===== src/rtl/adat_in_frame_ctrl.sv =====
// adat_in_frame_ctrl
//   Sequencing controller for one decoded ADAT input stream. It assembles
//   8 x 24-bit channel samples from 10-bit subframes, writes them into the
//   non-selected bank of a double-banked sample RAM, and flips banks on each
//   complete, error-free frame. It also tracks lock, user bits and errors.
//
// Ports
//   mclk, reset      : master clock, synchronous active-high reset
//   enable           : stream enable (low = abort to HUNT, no frame strobe)
//   frame_done       : one-cycle frame strobe to the decoder
//   sub_data/sub_rdy : decoded subframe {mk,nib,mk,nib} and its valid pulse
//   frame_rdy        : end-of-frame pulse (user bits on sub_data[3:0])
//   stream_error     : decoder framing error
//   ram_we/addr/data : sample RAM write port, addr = {bank, channel}
//   bank_sel         : bank holding the last complete frame
//   bank_ready       : pulse when bank_sel updates
//   user_bits        : user bits of the last complete frame
//   locked/sync_lost : lock status and its falling-edge pulse
//   err_count        : saturating error counter
module adat_in_frame_ctrl #(
  parameter int unsigned FRAME_LEN   = 256,
  parameter int unsigned LOCK_FRAMES = 4,
  parameter int unsigned TIMEOUT_LEN = 512
) (
  input  logic        mclk,
  input  logic        reset,
  input  logic        enable,
  output logic        frame_done,
  input  logic [9:0]  sub_data,
  input  logic        sub_rdy,
  input  logic        frame_rdy,
  input  logic        stream_error,
  output logic        ram_we,
  output logic [3:0]  ram_addr,
  output logic [23:0] ram_data,
  output logic        bank_sel,
  output logic        bank_ready,
  output logic [3:0]  user_bits,
  output logic        locked,
  output logic        sync_lost,
  output logic [7:0]  err_count
);

  localparam int unsigned TW = (FRAME_LEN > 1) ? $clog2(FRAME_LEN) : 1;
  localparam int unsigned OW = $clog2(TIMEOUT_LEN + 1);

  typedef enum logic [1:0] {HUNT, ASSEMBLE, WAIT_FR} state_t;

  state_t        state, state_nxt;
  logic [TW-1:0] frame_cnt;
  logic [OW-1:0] tmo_cnt;
  logic [2:0]    chan;
  logic [1:0]    part;
  logic [23:0]   shift_reg;
  logic [3:0]    good_cnt;
  logic          lock_full;
  logic          markers_ok;
  logic          err;
  logic          abort;
  logic          take_sub;
  logic          wr_sample;
  logic          start_frame;
  logic          frame_good;
  logic          last_sub;
  logic [7:0]    sub_byte;

  assign lock_full  = (good_cnt == 4'(LOCK_FRAMES));
  assign locked     = lock_full && enable;
  assign frame_done = enable && (frame_cnt == TW'(FRAME_LEN - 1));
  assign markers_ok = sub_data[9] && sub_data[4];
  assign sub_byte   = {sub_data[8:5], sub_data[3:0]};
  assign last_sub   = (chan == 3'd7) && (part == 2'd2);
  assign abort      = err || !enable;

  // Simultaneous sub_rdy/frame_rdy outside HUNT is already caught by the
  // per-state checks: frame_rdy is illegal in ASSEMBLE, sub_rdy in WAIT_FR.
  // The timeout fires on the cycle whose increment would reach TIMEOUT_LEN.
  always_comb begin
    err = stream_error;
    case (state)
      ASSEMBLE: if (frame_rdy || (sub_rdy && !markers_ok)) err = 1'b1;
      WAIT_FR:  if (sub_rdy) err = 1'b1;
      default:  ;
    endcase
    if ((state != HUNT) && !frame_rdy && (tmo_cnt == OW'(TIMEOUT_LEN - 1)))
      err = 1'b1;
  end

  always_ff @(posedge mclk) begin
    if (reset) state <= HUNT;
    else       state <= state_nxt;
  end

  always_comb begin
    state_nxt = state;
    if (abort) begin
      state_nxt = HUNT;
    end else begin
      case (state)
        HUNT:     if (frame_rdy) state_nxt = ASSEMBLE;
        ASSEMBLE: if (sub_rdy && last_sub) state_nxt = WAIT_FR;
        WAIT_FR:  if (frame_rdy) state_nxt = ASSEMBLE;
        default:  state_nxt = HUNT;
      endcase
    end
  end

  always_comb begin
    take_sub    = 1'b0;
    wr_sample   = 1'b0;
    start_frame = 1'b0;
    frame_good  = 1'b0;
    if (!abort) begin
      case (state)
        HUNT:     start_frame = frame_rdy;
        ASSEMBLE: begin
          take_sub  = sub_rdy;
          wr_sample = sub_rdy && (part == 2'd2);
        end
        WAIT_FR:  begin
          start_frame = frame_rdy;
          frame_good  = frame_rdy;
        end
        default:  ;
      endcase
    end
  end

  always_ff @(posedge mclk) begin
    if (reset) begin
      frame_cnt  <= '0;
      tmo_cnt    <= '0;
      chan       <= '0;
      part       <= '0;
      shift_reg  <= '0;
      good_cnt   <= '0;
      ram_we     <= 1'b0;
      ram_addr   <= '0;
      ram_data   <= '0;
      bank_sel   <= 1'b0;
      bank_ready <= 1'b0;
      user_bits  <= '0;
      sync_lost  <= 1'b0;
      err_count  <= '0;
    end else begin
      if (!enable || (frame_cnt == TW'(FRAME_LEN - 1))) frame_cnt <= '0;
      else                                              frame_cnt <= frame_cnt + 1'b1;

      if ((state == HUNT) || abort || frame_rdy) tmo_cnt <= '0;
      else                                       tmo_cnt <= tmo_cnt + 1'b1;

      ram_we <= wr_sample;
      if (wr_sample) begin
        ram_addr <= {~bank_sel, chan};
        ram_data <= {shift_reg[15:0], sub_byte};
      end

      if (take_sub) begin
        shift_reg <= {shift_reg[15:0], sub_byte};
        if (part == 2'd2) begin
          part <= '0;
          chan <= chan + 1'b1;
        end else begin
          part <= part + 1'b1;
        end
      end
      if (start_frame) begin
        chan <= '0;
        part <= '0;
      end

      bank_ready <= frame_good;
      if (frame_good) begin
        bank_sel  <= ~bank_sel;
        user_bits <= sub_data[3:0];
        if (!lock_full) good_cnt <= good_cnt + 1'b1;
      end
      if (abort) good_cnt <= '0;

      // Lock state is taken from the count, not the enable-gated output,
      // so dropping enable still reports the loss of lock.
      sync_lost <= abort && lock_full;

      if (err && enable && (err_count != '1)) err_count <= err_count + 1'b1;
    end
  end

endmodule


===== config.mk =====
export PLATFORM = asap7
export DESIGN_NAME = adat_in_frame_ctrl
export DESIGN_NICKNAME = d
export VERILOG_FILES = /design/src/rtl/adat_in_frame_ctrl.sv
export SDC_FILE = /design/constraint.sdc
export NUM_CORES = 1
export LEC_CHECK = 0
export ABC_CLOCK_PERIOD_IN_PS = 320
export BUFFER_PORTS_ARGS = -buffer_cell BUFx2_ASAP7_75t_R
export CAP_MARGIN = 10
export CORE_MARGIN = 1.2
export CORE_UTILIZATION = 55
export CORNER = BC
export CTS_BUF_LIST = BUFx8_ASAP7_75t_R
export DETAILED_ROUTE_END_ITERATION = 10
export PLACE_DENSITY = 0.78
export SYNTH_ARGS = -nofsm -noshare
export SYNTH_HDL_FRONTEND = slang
export SYNTH_SLANG_ARGS = --single-unit

===== constraint.sdc =====
# times in ps, capacitances in fF
create_clock -name mclk -period 320 [get_ports mclk]
set_input_delay 16 -clock mclk [delete_from_list [all_inputs] [get_ports mclk]]
set_output_delay 16 -clock mclk [all_outputs]
set_load 1 [all_outputs]

==> impl_metrics.json, run 1 <==
{
  "status": "complete, no violations",
  "synth-compound-area-share": 0.230,
  "setup-violations-final": 0,
  "numCtsBuffers": 9,
  "fillers": 537,
  "fin_tns_setup_ps": 0,
  "drt-initial-drc-count": 111,
  "synth-xor-area-share": 0.0138,
  "grt_pass1_wl_um": 1700,
  "max_stage_delay_ps": 49,
  "io_pins": 62,
  "synth_fa_ha_area_frac": 0,
  "fin_ws_ps": 61.4,
  "drive_above_1_share": 0.327,
  "fin_nets": 512,
  "cts_max_level": 3,
  "yosys.cell_types.count": 31,
  "synthesis.area_sq_um": 58.1,
  "cts_tree": "done",
  "cellPowerDensity_nw_per_um2": 11500,
  "min_path_type": "in2reg",
  "io_buffers": 61,
  "wl_m3_um": 482,
  "ys_ff_latch": 89,
  "start_kind": "flip-flop",
  "max_clock_freq_ghz": 3.87,
  "cpMostUsedCell": "OR4x2",
  "min_period_ps": 259,
  "drv_cap": 0,
  "clock-skew-final_ps": 2.55,
  "worstSetupEndpointType": "flip-flop",
  "wl_per_cell_um": 1.77,
  "clock_sinks": 89,
  "r2r_cells": 6,
  "first_pass_iters": 3,
  "arrival_ps": 292,
  "postCtsSetupRepairBufs": 0,
  "die_h_um": 12.7,
  "largest_reg_flops": 24,
  "required_ps": 353,
  "initial_utilization": 0.570,
  "die_area_sq_um": 161,
  "rows": 37,
  "irDropWorstVdd_mv": 4.25,
  "num_vias": 3900,
  "drtAntennaViolNets": 0,
  "path_clk_slew_ps": 13,
  "grt_max_degree": 36,
  "dpl.hpwl_um": 718,
  "wl_um": 1020,
  "core_area_sq_um": 102,
  "grt.overflow.total": 0,
  "grt_pass1_vias": 3761,
  "gp_congestion": 0.538,
  "synthSimpleGateAreaFrac": 0.222,
  "dp_slack_ps": 64.0,
  "path_class": "reg2reg",
  "cp_max_fo": 28,
  "m4_length_um": 65,
  "worst_pin_slew_ps": 124,
  "slew_violations": 0,
  "via_per_inst": 6.81,
  "fp.dieW_um": 12.7,
  "seq_area_frac_synth": 0.446,
  "synth.net_count": 446,
  "area_growth_pct": 14.0,
  "ys.warnings.count": 1,
  "post-route-util": 0.650,
  "n_antenna_cell": 0,
  "seq_area_sq_um": 26.0,
  "cts_resized": 0,
  "whs_path_depth": 3,
  "syn_avg_cell_area_sq_um": 0.135,
  "hold_viol_final": 0,
  "cts-hold-fix-buffers": 10,
  "p_leak_nw": 39.7,
  "drc": 0,
  "netlist_instances": 430,
  "cpMaxStageDelayCell": "DFFHQNx1",
  "clk_latency_ps": 41,
  "wl_m2_um": 416,
  "synth_comb_area_leader": "compound AO/OA/AOI/OAI gates",
  "grt_use_total": 0.0792,
  "ctsLongestPathBuffers": 2,
  "multiInputGateArea_sq_um": 27.1,
  "ctsRootBufferMaster": "BUFx8",
  "whs_ps": 3.11,
  "slew_headroom": 0.614,
  "rsz0062_at_grt": "false",
  "path_cells": "OR4x2, OR5x1, INVx2, OR4x2, OA21x2, AND3x2",
  "finalCritPeriodShare": 0.808
}
Yosys cell counts:
| library cell | n | area, sq um |
|---|---|---|
| OR5x1 | 7 | 0.816 |
| BUFx6f | 2 | 0.292 |
| AO21x1 | 20 | 1.75 |
| OAI21x1 | 4 | 0.467 |
| AOI211x1 | 29 | 5.07 |
| OA22x2 | 3 | 0.437 |
| OA211x2 | 14 | 1.63 |
| BUFx3 | 7 | 0.612 |
| OR4x1 | 7 | 0.714 |
| NOR2x1 | 15 | 1.31 |
| AND4x1 | 7 | 0.714 |
| OR2x2 | 6 | 0.525 |
| AOI21x1 | 8 | 0.933 |
| AND4x2 | 1 | 0.117 |
| INVx1 | 71 | 3.11 |
| AND2x2 | 12 | 1.05 |
| NAND2x1 | 16 | 1.40 |
| DFFHQNx1 | 89 | 26.0 |
| AND3x2 | 3 | 0.306 |
| AND5x1 | 2 | 0.233 |
| OR3x1 | 19 | 1.66 |
| OR4x2 | 2 | 0.233 |
| AO31x2 | 4 | 0.933 |
| XNOR2x2 | 2 | 0.321 |
| OA21x2 | 17 | 1.74 |
| NAND2x2 | 1 | 0.146 |
| XOR2x2 | 3 | 0.481 |
| OA31x2 | 2 | 0.437 |
| INVx2 | 1 | 0.0583 |
| BUFx2 | 14 | 1.02 |
| AND3x1 | 42 | 3.67 |
logic make-up (layout without fill, tap and decap cells):
kind of cell | count (synthesis) | after routing
compound gates | 101 | 101
buf+inv | 95 | 164
simple gates | 140 | 140
xor+xnor | 5 | 5
flops | 89 | 89
report_power, final:
part           internal [mW]  total, mW  leakage [nW]  switching, mW
clock network          0.159      0.300          1.80          0.141
registers              0.422      0.424          14.7        0.00223
logic                 0.0140     0.0390          23.2         0.0250
cells in the final DEF, fill, tap and decap left out, types with 3 or more instances in the layout:
cell,netlist,final
DFFHQNx1,89,89
INVx1,71,71
BUFx2,14,71
AND3x1,42,42
AOI211x1,29,29
AO21x1,20,20
OR3x1,19,19
OA21x2,17,17
NAND2x1,16,16
NOR2x1,15,15
OA211x2,14,14
AND2x2,12,12
BUFx8,0,11
AOI21x1,8,8
OR4x1,7,7
OR5x1,7,7
AND4x1,7,7
BUFx3,7,7
OR2x2,6,6
OAI21x1,4,4
AO31x2,4,4
INVx2,1,3
OA22x2,3,3
XOR2x2,3,3
AND3x2,3,3
path summary, 6_finish.rpt:
kind / start / to / slack [ps]
hold reg to reg: err_count[7] / err_count[7] / 39
setup reg to reg: tmo_cnt[0] / chan[2] / 61
hold / removal: sub_data[2] / user_bits[2] / 3
setup / recovery: tmo_cnt[0] / chan[2] / 61
routing by layer:
metal	part of all wire	GRT usage	vias up
M1	-	-	1606
M2	0.41	0.177	2057
M3	0.47	0.151	180
M4	0.064	0.0227	55
M5	0.050	0.0375	2
M6	0	0	0
M7	0	0	-
metrics by stage:
step           cells  instance area, sq um  total power [mW]
3_5_place_dp     549                  63.4             0.474
3_3_place_gp     549                  63.4             0.474
4_1_cts          573                  66.3             0.765
5_1_grt          573                  66.3             0.778
6_report         573                  66.3             0.763
2_1_floorplan    430                  58.1             0.467
area by class of cell:
type                    count  share of cell area
clock buffers              11              0.0290
clock inverters             3             0.00308
inverters                  72              0.0477
multi-input cells         246               0.409
flip-flops and latches     89               0.391
well taps                  74              0.0325
repair buffers             78              0.0873
worst max-delay path, delay by kind of cell (launching register included):
kind | cells | cell delay [ps]
flip-flops | 1 | 49
AO/OA/AOI/OAI | 1 | 34
buffers and inverters | 1 | 11
AND/OR/NAND/NOR | 4 | 146
No activity file was read; power rests on OpenSTA's default activity.
==> run 2: changes to the inputs <==
==> config.mk (replaced) <==
export PLATFORM = asap7
export DESIGN_NAME = adat_in_frame_ctrl
export DESIGN_NICKNAME = d
export VERILOG_FILES = /design/src/rtl/adat_in_frame_ctrl.sv
export SDC_FILE = /design/constraint.sdc
export NUM_CORES = 1
export LEC_CHECK = 0
export ABC_CLOCK_PERIOD_IN_PS = 235
export BUFFER_PORTS_ARGS = -buffer_cell BUFx2_ASAP7_75t_R
export CAP_MARGIN = 10
export CORE_MARGIN = 1.2
export CORE_UTILIZATION = 54
export CORNER = BC
export CTS_BUF_LIST = BUFx8_ASAP7_75t_R
export DETAILED_ROUTE_END_ITERATION = 10
export PLACE_DENSITY = 0.8
export SYNTH_ARGS = -nofsm -noshare
export SYNTH_HDL_FRONTEND = slang
export SYNTH_SLANG_ARGS = --single-unit
==> constraint.sdc (replaced) <==
# times in ps, capacitances in fF
create_clock -name mclk -period 235 [get_ports mclk]
set_input_delay 11.75 -clock mclk [delete_from_list [all_inputs] [get_ports mclk]]
set_output_delay 11.75 -clock mclk [all_outputs]
set_load 1 [all_outputs]
==> impl_metrics.json, run 2 (synthesis results as in run 1) <==
{
  "status": "complete, no violations",
  "path_class": "reg2out",
  "die_h_um": 12.8,
  "drt-initial-drc-count": 114,
  "clk_latency_ps": 42,
  "num_vias": 4030,
  "use_m4": 0.0237,
  "io_pins": 62,
  "max_stage_delay_ps": 39,
  "wl_m2_um": 407,
  "drv_cap": 0,
  "required_ps": 223,
  "m4_length_um": 80,
  "ctsLongestPathBuffers": 2,
  "grt_use_total": 0.0784,
  "rsz0062_at_grt": "false",
  "grt_pass1_wl_um": 1730,
  "drtAntennaViolNets": 0,
  "drc": 0,
  "wl_per_cell_um": 1.72,
  "layout_common_cells": "89 x DFFHQNx1, 73 x BUFx2, 71 x INVx1",
  "layout_commonest_cell": "DFFHQNx1",
  "clock-skew-final_ps": 3.78,
  "cts_resized": 0,
  "min_period_ps": 226,
  "grt_max_degree": 37,
  "initial_utilization": 0.564,
  "start_kind": "flip-flop",
  "worstSetupEndpointType": "output port",
  "die_area_sq_um": 163,
  "area_growth_pct": 17.3,
  "cts_tree": "done",
  "cp_max_fo": 4,
  "wl_um": 1020,
  "finalCritPeriodShare": 0.963,
  "irDropWorstVdd_mv": 6.02,
  "ctsRootBufferMaster": "BUFx8",
  "hold_viol_final": 0,
  "fin_tns_setup_ps": 0,
  "n_antenna_cell": 0,
  "slew_headroom": 0.580,
  "dpl.hpwl_um": 749,
  "largest_reg_flops": 24,
  "busiest_layer": "M2",
  "worst_pin_slew_ps": 134,
  "numCtsBuffers": 9,
  "path_clk_slew_ps": 14,
  "io_buffers": 61,
  "core_area_sq_um": 103,
  "grt_pass1_vias": 3922,
  "m2_usage": 0.178,
  "fin_nets": 530,
  "min_path_type": "in2reg",
  "rows": 37,
  "slew_violations": 0,
  "via_per_inst": 6.80,
  "wl_m3_um": 490,
  "post-route-util": 0.662,
  "clock_sinks": 89,
  "drive_above_1_share": 0.353,
  "cpMaxStageDelayCell": "DFFHQNx1",
  "path_cells": "OR3x1, OR2x2, OR3x1, OR2x2, INVx1, AND3x1, BUFx2",
  "setup-violations-final": 0,
  "gp_congestion": 0.546,
  "p_leak_nw": 42.4,
  "cellPowerDensity_nw_per_um2": 15500,
  "first_pass_iters": 4,
  "grt.overflow.total": 0,
  "cts_max_level": 3,
  "fp.dieW_um": 12.8,
  "use_m3": 0.153,
  "max_clock_freq_ghz": 4.42,
  "arrival_ps": 214
}
-- run 2: changes by cell type in the layout (fill, tap and decap cells not counted), sizes merged --
cell	previous run	this run
BUF	89	106
INV	75	78
-- run 2: final cells by class --
| type | instances | area, sq um |
|---|---|---|
| Clock inverter | 6 | 0.510 |
| Timing Repair Buffer | 96 | 7.57 |
| Multi-Input combinational cell | 246 | 27.1 |
| Tap cell | 74 | 2.16 |
| Fill cell | 545 | 34.8 |
| Inverter | 72 | 3.16 |
| Clock buffer | 10 | 1.75 |
| Sequential cell | 89 | 26.0 |
-- run 2: report_power, final --
part	leakage, nW	switching, mW	internal, mW
clock	1.90	0.215	0.208
sequential	14.7	0.00162	0.574
combinational	25.8	0.0362	0.0238
-- run 2: repair_timing --
item | in CTS | in global routing
setup endpoints to repair | 1 | 1
pin swaps | 1 | 3
endpoints found under the hold margin | 14 | 0
hold buffers | 12 | 0
setup buffers | 4 | 0
-- run 2: per-layer routing --
layer,share of wire,vias to the layer above
M7,0,-
M6,0,0
M5,0.042,0
M4,0.078,50
M3,0.48,198
M2,0.40,2138
M1,-,1644
-- run 2: worst max-delay path: cells and delay by family (launching register included) --
family	cells	cell delay, ps
AND/OR/NAND/NOR	5	112
buffers and inverters	2	21
flip-flops	1	39
-- run 2: path summary, 6_finish.rpt --
path,from,endpoint,slack [ps],depth (start not counted)
min,reset,err_count[3],3,4
min reg2reg,ram_data[10],ram_data[10],40,1
max reg2reg,tmo_cnt[5],shift_reg[3],12,7
max,frame_cnt[2],frame_done,9,7
-- run 2: metrics by stage --
stage	total power [mW]	cell area [sq um]	instances	worst slack (ps)	hold WS [ps]
4_1_cts	1.06	68.2	593	7.22	2.17
3_3_place_gp	0.649	64.7	561	15.1	31.3
5_1_grt	1.08	68.2	593	1.01	1.33
2_1_floorplan	0.636	58.1	430	2.18	17.3
6_report	1.06	68.2	593	8.77	2.80
3_5_place_dp	0.650	64.7	561	11.3	31.7
==> run 3: changes to the inputs <==
==> config.mk (replaced) <==
export PLATFORM = asap7
export DESIGN_NAME = adat_in_frame_ctrl
export DESIGN_NICKNAME = d
export VERILOG_FILES = /design/src/rtl/adat_in_frame_ctrl.sv
export SDC_FILE = /design/constraint.sdc
export NUM_CORES = 1
export LEC_CHECK = 0
export ABC_AREA = 1
export ABC_CLOCK_PERIOD_IN_PS = 235
export CAP_MARGIN = 10
export CORE_MARGIN = 1.2
export CORE_UTILIZATION = 55
export CORNER = BC
export CTS_BUF_LIST = BUFx8_ASAP7_75t_R
export DETAILED_ROUTE_END_ITERATION = 10
export DONT_BUFFER_PORTS = 1
export PLACE_DENSITY = 0.76
export SYNTH_ARGS = -nofsm -noshare
export SYNTH_HDL_FRONTEND = slang
export SYNTH_SLANG_ARGS = --single-unit
==> impl_metrics.json, run 3 <==
{
  "status": "complete, no violations",
  "r2r_cells": 11,
  "required_ps": 266,
  "worst_pin_slew_ps": 230,
  "drtAntennaViolNets": 0,
  "hp-start": "sub_data[5]",
  "seq_area_frac_synth": 0.382,
  "wl_per_cell_um": 1.72,
  "clock-skew-final_ps": 3.49,
  "cp_max_fo": 16,
  "wl_um": 1100,
  "synth_commonest_cells": "97 x INVx1, 89 x DFFHQNx1, 52 x AOI21x1, 50 x NAND2x1, 45 x OAI21x1",
  "fin_nets": 572,
  "netlist_instances": 518,
  "num_vias": 4071,
  "drv_cap": 0,
  "arrival_ps": 259,
  "numCtsBuffers": 9,
  "first_pass_iters": 4,
  "setup-violations-final": 0,
  "ctsLongestPathBuffers": 2,
  "syn_avg_cell_area_sq_um": 0.131,
  "cts_tree": "done",
  "fin_tns_setup_ps": 0,
  "worstSetupEndpointType": "flip-flop",
  "whs_path_depth": 4,
  "clock_sinks": 89,
  "cellPowerDensity_nw_per_um2": 13700,
  "largest_reg_flops": 24,
  "path_cells": "INVx2, NAND2x1, OAI21x1, INVx1, NAND2x1, NOR2x2, NAND3x2, BUFx3, OAI21x1, BUFx2, AOI21x1",
  "grt.overflow.total": 0,
  "yosys_most_used_dff": "DFFHQNx1",
  "async_reset_ff_frac": 0,
  "path_depth": 11,
  "synthesis.area_sq_um": 67.9,
  "stdcell_count": 641,
  "finalCritPeriodShare": 0.971,
  "cp_top_family": "buffers and inverters",
  "ys.warnings.count": 1,
  "drive_above_1_share": 0.207,
  "initial_utilization": 0.570,
  "hold_viol_final": 0,
  "min_path_type": "in2reg",
  "cts_max_level": 3,
  "core_area_sq_um": 119,
  "n_antenna_cell": 0,
  "fp.dieW_um": 13.5,
  "ys_top_cells_by_area": "DFFHQNx1 38%, AOI21x1 8.9%, NAND3x1 8.7%",
  "path_class": "reg2reg",
  "slew_violations": 0,
  "via_per_inst": 6.35,
  "rsz0062_at_grt": "false",
  "r2r_start": "state[1]",
  "path_clk_slew_ps": 15,
  "gp_congestion": 0.551,
  "drt-initial-drc-count": 79,
  "path_buf_inv": 4,
  "start_kind": "flip-flop",
  "synth.net_count": 534,
  "die_h_um": 13.5,
  "drc": 0,
  "dpl.hpwl_um": 807,
  "p_leak_nw": 45.7,
  "cpMaxStageDelayCell": "DFFHQNx1",
  "synth_top_area_cell": "DFFHQNx1",
  "fillers": 617,
  "grt_max_degree": 41,
  "min_period_ps": 228,
  "io_buffers": 0,
  "synth_top_cell_area_share": 0.382,
  "placed_cells": 587,
  "clk_latency_ps": 42,
  "grt_use_total": 0.0791,
  "max_stage_delay_ps": 45,
  "area_growth_pct": 9.30,
  "slew_headroom": 0.283,
  "die_area_sq_um": 182,
  "rows": 40,
  "layout_commonest_cell": "INVx1",
  "ctsRootBufferMaster": "BUFx8",
  "grt_pass1_vias": 3986,
  "yosysMostFrequentCell": "INVx1",
  "yosys.cell_types.count": 32,
  "irDropWorstVdd_mv": 7.97,
  "grt_pass1_wl_um": 1860,
  "crit_path_start": "state[1]",
  "layout_common_cells": "101 x INVx1, 88 x DFFHQNx1, 52 x AOI21x1",
  "io_pins": 62,
  "max_clock_freq_ghz": 4.38,
  "ys_ff_latch": 89
}
-- run 3: logic make-up after synthesis --
logic type | count (synthesis) | synth area share
simple gates | 183 | 0.300
flops | 89 | 0.382
buf+inv | 125 | 0.104
xor+xnor | 13 | 0.0309
compound gates | 108 | 0.182
-- run 3: layer usage --
metal	vias to the layer above	wire, um	GRT usage
M1	1691	-	-
M2	2150	411	0.167
M3	178	538	0.161
M4	52	93	0.0267
M5	0	58	0.0326
M6	0	0	0
M7	-	0	0
-- run 3: path summary, 6_finish.rpt --
check | end | slack, ps
worst max register to register | shift_reg[2] | 7
worst min register to register | good_cnt[2] | 36
worst max-delay path | shift_reg[2] | 7
worst min-delay path | ram_data[4] | 2
-- run 3: what timing repair did --
item	CTS	global route
endpoints found under the hold margin	61	0
setup buffers	0	3
gates resized for setup	0	4
hold buffers	35	0
setup endpoints to repair	0	5
-- run 3: final cells by class --
type / count / area, sq um / area share
clock buffer: 9 / 1.57 / 0.0212
clock inverter: 7 / 0.379 / 0.00511
inverter: 100 / 4.46 / 0.0601
multi-input combinational: 304 / 34.9 / 0.471
sequential: 89 / 26.0 / 0.350
tap: 80 / 2.33 / 0.0314
timing repair buffer: 52 / 4.56 / 0.0615
-- run 3: power by group --
| group | leakage (nW) | total (mW) | internal [mW] | switching [mW] |
|---|---|---|---|---|
| Sequential | 14.7 | 0.578 | 0.575 | 0.00289 |
| Clock | 1.57 | 0.378 | 0.183 | 0.196 |
| Combinational | 29.5 | 0.0594 | 0.0206 | 0.0388 |
-- run 3: stage by stage --
step	area [sq um]	utilization	total power, mW	setup slack, ps	hold WS [ps]
final	74.2	0.624	1.02	6.87	2.48
after global routing	74.2	0.624	1.04	0.327	1.64
after CTS	73.7	0.620	1.02	5.25	1.41
after detailed placement	69.2	0.582	0.634	14.7	15.7
after global placement	69.2	0.582	0.633	16.5	15.5
after floorplan	67.9	-	0.640	17.4	14.7
-- run 3: worst register-to-register path: cells and delay by family (launching register included) --
kind / cells / stage delay [ps]
buf+inv: 4 / 69
simple gates: 4 / 64
flops: 1 / 45
compound gates: 3 / 38
